**src/rtl/rr_encoder_arbiter.sv**
```systemverilog
// Four-way round-robin arbiter with registered one-hot grant, encoded index (q) and valid (v).
// Optional forced release after MAX_HOLD grant cycles when ARB_TIMEOUT_EN is defined.
module rr_encoder_arbiter #(
    parameter int unsigned NREQ     = 4,
    parameter int unsigned MAX_HOLD = 16
) (
    input  logic            clk,
    input  logic            rst_n,
    input  logic [NREQ-1:0] req,
    input  logic            done,
    output logic [NREQ-1:0] gnt,
    output logic [1:0]      q,
    output logic            v,
    output logic            timeout
);

    typedef enum logic {
        IDLE  = 1'b0,
        GRANT = 1'b1
    } state_t;

    state_t     state;
    logic [1:0] ptr;
    logic [1:0] w_c;
    logic       found_c;
    logic       owner_rel_c;
    logic       release_c;

    // First set request bit searched from ptr upward, wrapping mod 4
    always_comb begin
        logic [1:0] idx;
        w_c     = ptr;
        found_c = 1'b0;
        idx     = 2'd0;
        for (int i = 3; i >= 0; i--) begin
            idx = ptr + 2'(i);
            if (req[idx]) begin
                w_c     = idx;
                found_c = 1'b1;
            end
        end
    end

    assign owner_rel_c = done | ~req[q];

`ifdef ARB_TIMEOUT_EN
    localparam logic [7:0] HOLD_LAST = 8'(MAX_HOLD - 1);

    logic [7:0] hold_cnt;
    logic       force_c;

    // A normal release on the same cycle wins, so timeout stays low then
    assign force_c   = (hold_cnt == HOLD_LAST) & ~owner_rel_c;
    assign release_c = owner_rel_c | force_c;
`else
    logic unused_max_hold;

    assign unused_max_hold = ^8'(MAX_HOLD);
    assign release_c       = owner_rel_c;
    assign timeout         = 1'b0;
`endif

    always_ff @(posedge clk) begin
        if (!rst_n) begin
            state <= IDLE;
            ptr   <= 2'd0;
            gnt   <= '0;
            q     <= 2'd0;
            v     <= 1'b0;
`ifdef ARB_TIMEOUT_EN
            timeout  <= 1'b0;
            hold_cnt <= 8'd0;
`endif
        end else begin
`ifdef ARB_TIMEOUT_EN
            timeout <= 1'b0;
`endif
            case (state)
                IDLE: begin
                    if (found_c) begin
                        gnt   <= NREQ'(1) << w_c;
                        q     <= w_c;
                        v     <= 1'b1;
                        state <= GRANT;
`ifdef ARB_TIMEOUT_EN
                        hold_cnt <= 8'd0;
`endif
                    end
                end
                GRANT: begin
                    // Released owner drops to lowest priority for the next round
                    if (release_c) begin
                        gnt   <= '0;
                        q     <= 2'd0;
                        v     <= 1'b0;
                        ptr   <= q + 2'd1;
                        state <= IDLE;
`ifdef ARB_TIMEOUT_EN
                        timeout <= force_c;
`endif
                    end
`ifdef ARB_TIMEOUT_EN
                    else begin
                        hold_cnt <= hold_cnt + 8'd1;
                    end
`endif
                end
                default: state <= IDLE;
            endcase
        end
    end

endmodule

```
**config.mk**
```make
export PLATFORM = asap7
export DESIGN_NAME = rr_encoder_arbiter
export DESIGN_NICKNAME = d
export VERILOG_FILES = /design/src/rtl/rr_encoder_arbiter.sv
export SDC_FILE = /design/constraint.sdc
export NUM_CORES = 1
export LEC_CHECK = 0
export BUFFER_PORTS_ARGS = -buffer_cell BUFx4_ASAP7_75t_R
export CORE_MARGIN = 1
export CORE_UTILIZATION = 47
export CORNER = TC
export CTS_BUF_LIST = BUFx8_ASAP7_75t_R
export DETAILED_ROUTE_END_ITERATION = 8
export GPL_TIMING_DRIVEN = 1
export PLACE_DENSITY = 0.75
export RECOVER_POWER = 25
export SYNTH_ARGS = -nofsm -noshare
export SYNTH_HDL_FRONTEND = slang
export SYNTH_SLANG_ARGS = --single-unit
```
**constraint.sdc**
```tcl
# times in ps, capacitances in fF
create_clock -name clk -period 410 [get_ports clk]
set_input_delay 20.5 -clock clk [delete_from_list [all_inputs] [get_ports clk]]
set_output_delay 20.5 -clock clk [all_outputs]
set_load 5 [all_outputs]
```
==> flow_summary.toml <==
[timing]
layout_min_cycle_time_ps = 224
hold_violations = 0
period_share_pct = 54.6
fin_setup_tns_ps = 0
maxSlewViolCount = 0
fin_ws_ps = 186
worstMarginPinSlew_ps = 75.5
setup_viol = 0
max_freq_mhz = 4470
rsz0062_at_grt = "no"
maxSlewHeadroom_pct = 76.4
finalClockSkew_ps = 1.00

[critical_path]
startpoint_type = "flop"
cp-end-kind = "flop"
cp_slowest_cell = "DFFHQNx1"
path_class = "flop to flop"
crit_buf_inv = 1
rr_worst_depth = 5
cp_slowest_stage_delay_ps = 81
required_ps = 449
path_depth = 5
critical_path.cell_chain = "INVx2, AO22x1, AO222x2, AO32x1, AND2x2"
crit_fanout = 8
worst_path_dominant_cell_family = "compound AO/OA/AOI/OAI gates"
crit_arrival_ps = 263

[final_layout]
postLayoutCoreUtil_pct = 61.2
antenna_cells = 0
layout-drive-gt1-share_pct = 47.7
synthToLayoutAreaGrowth_pct = 22.5
fin_nets = 96

[yosys]
synth_nets = 85
avgSynthCellArea_um2 = 0.126
syn_inst = 78
yosys-top-cells-count = "INVx1 (13), DFFHQNx1 (10), AND2x2 (8)"
yosysTopAreaCell = "DFFHQNx1"
ys_seq_area_share_pct = 29.8
syn_area_um2 = 9.80
ys_types = 28
synthArstFlopShare_pct = 0
synth_ff_type = "DFFHQNx1"
synth_top_area_share_pct = 29.8
ys_ff_latch = 10
synthTopCellsByArea = "DFFHQNx1 (30%), AND2x2 (7.1%), AO32x1 (6.0%)"
synth.most_common_cell = "INVx1"
yosysWarningCount = 1

[clock_tree]
cts.sinks = 10
clk_path_buf_depth = 2
clock_latency_ps = 42
holdBufCountCts = 0
cts_made_buffers = 3
cts_setup_buffers = 0
cts_tree = "done"
htree_levels = 1
cts.reportedPaths.clkPinSlew_ps = 11
cts_resized = 0
cts_root_buffer = "BUFx8"

[power_and_ir_drop]
seqPwrFrac_pct = 33.8
pwr-share-comb_pct = 25.9
power.density_nw_per_um2 = 9020
pwr-share-clk_pct = 40.3
p_switching_w = 0.0000281
p_leak_nw = 9.90
swShare_pct = 26.0
totalPowerFinal_w = 0.000108
internal_power_w = 0.0000801
ir_drop_v = 0.00370

[floorplanning]
die_w_um = 6.57
die_h_um = 6.57
die_area_um2 = 43.1
fp-row-count = 16
pin_count = 15
floorplan.initialDensity_pct = 50.0
core_area_um2 = 19.6

[grt]
grt_start_max_net_pins = 14
grt_usage_pct = 5.55
grt_first_pass_wirelength_um = 294
overflow = 0
grt_pass1_vias = 689

[outcome]
outcome = "completed"

[drt]
wl_m2_um = 61
num_vias = 737
wirelength_um = 184
wire_per_inst_um = 1.53
route.detailed.drc = 0
wl_m3_um = 95
first_pass_iters = 2
vias_per_cell = 6.14
wl_m4_um = 19
detail-route-antenna-nets = 0
dr.first_iter.drc_count = 12

[placed_design]
io_buffers = 13
pre_cts_ws_ps = 183
dp_hpwl_um = 141
gp_congestion = 0.468

[hold_path]
worstHoldPathCells = 2
hp-class = "input pin to flop"

[run]
cap_viol_max_count = 0
==> area by class of cell <==
cell class                 instances  area (um2)
inverter                          15       0.685
clock buffer                       4       0.700
sequential                        10        2.92
tap                               32       0.933
tie                                1      0.0437
fill                             107        7.60
timing repair buffer              13        1.33
multi-input combinational         45        5.39
==> stage by stage <==
step,area (um2),std cells,hold slack (ps)
floorplan,9.80,78,39.9
global placement,11.3,116,59.3
detailed placement,11.3,116,59.3
CTS,12.0,120,13.7
global route,12.0,120,14.8
finish,12.0,120,15.1
==> path summary, 6_finish.rpt <==
path / start / end / slack (ps)
worst max-delay path: ptr[1] / gnt[0] / 186
worst max register to register: ptr[1] / gnt[0] / 186
worst min register to register: gnt[2] / gnt[2] / 68
worst min-delay path: rst_n / q[1] / 15
==> per-layer routing <==
| metal | part of all wire, % | vias up | track usage, % |
|---|---|---|---|
| M1 | - | 291 | - |
| M2 | 33 | 389 | 10.1 |
| M3 | 52 | 45 | 11.6 |
| M4 | 10 | 12 | 3.56 |
| M5 | 3.8 | 0 | 1.83 |
| M6 | 0 | 0 | 0 |
| M7 | 0 | - | 0 |
==> logic make-up after synthesis <==
kind of cell,share of synthesized area (%)
simple gates,16.2
other cells,0.446
flops,29.8
buf+inv,14.7
xor+xnor,1.64
compound gates,37.2
==> layout by cell type (no fill, tap or decap), types with 2 or more instances in the layout <==
cell and instances:
AND2x2 8, AO211x2 2, AO22x1 2, AO32x1 5, AOI22x1 2, BUFx4 13, BUFx8 4, DFFHQNx1 10
INVx1 13, INVx2 2, NAND2x1 3, NOR2x1 5, OA211x2 4, OA21x2 2
==> registers in the layout (all words and copies together), names as in the netlist <==
name / count
ptr: 2
q: 2
v: 1
state: 1
gnt: 4
==> power groups by stage <==
stage               Combinational (W)  Clock (W)  Sequential [W]
detailed placement          0.0000279          0       0.0000372
finish                      0.0000280  0.0000436       0.0000366
floorplan                   0.0000249          0       0.0000354
global route                0.0000292  0.0000449       0.0000368
global placement            0.0000276          0       0.0000371
CTS                         0.0000280  0.0000438       0.0000365
Power figures use the tool's default switching activity.
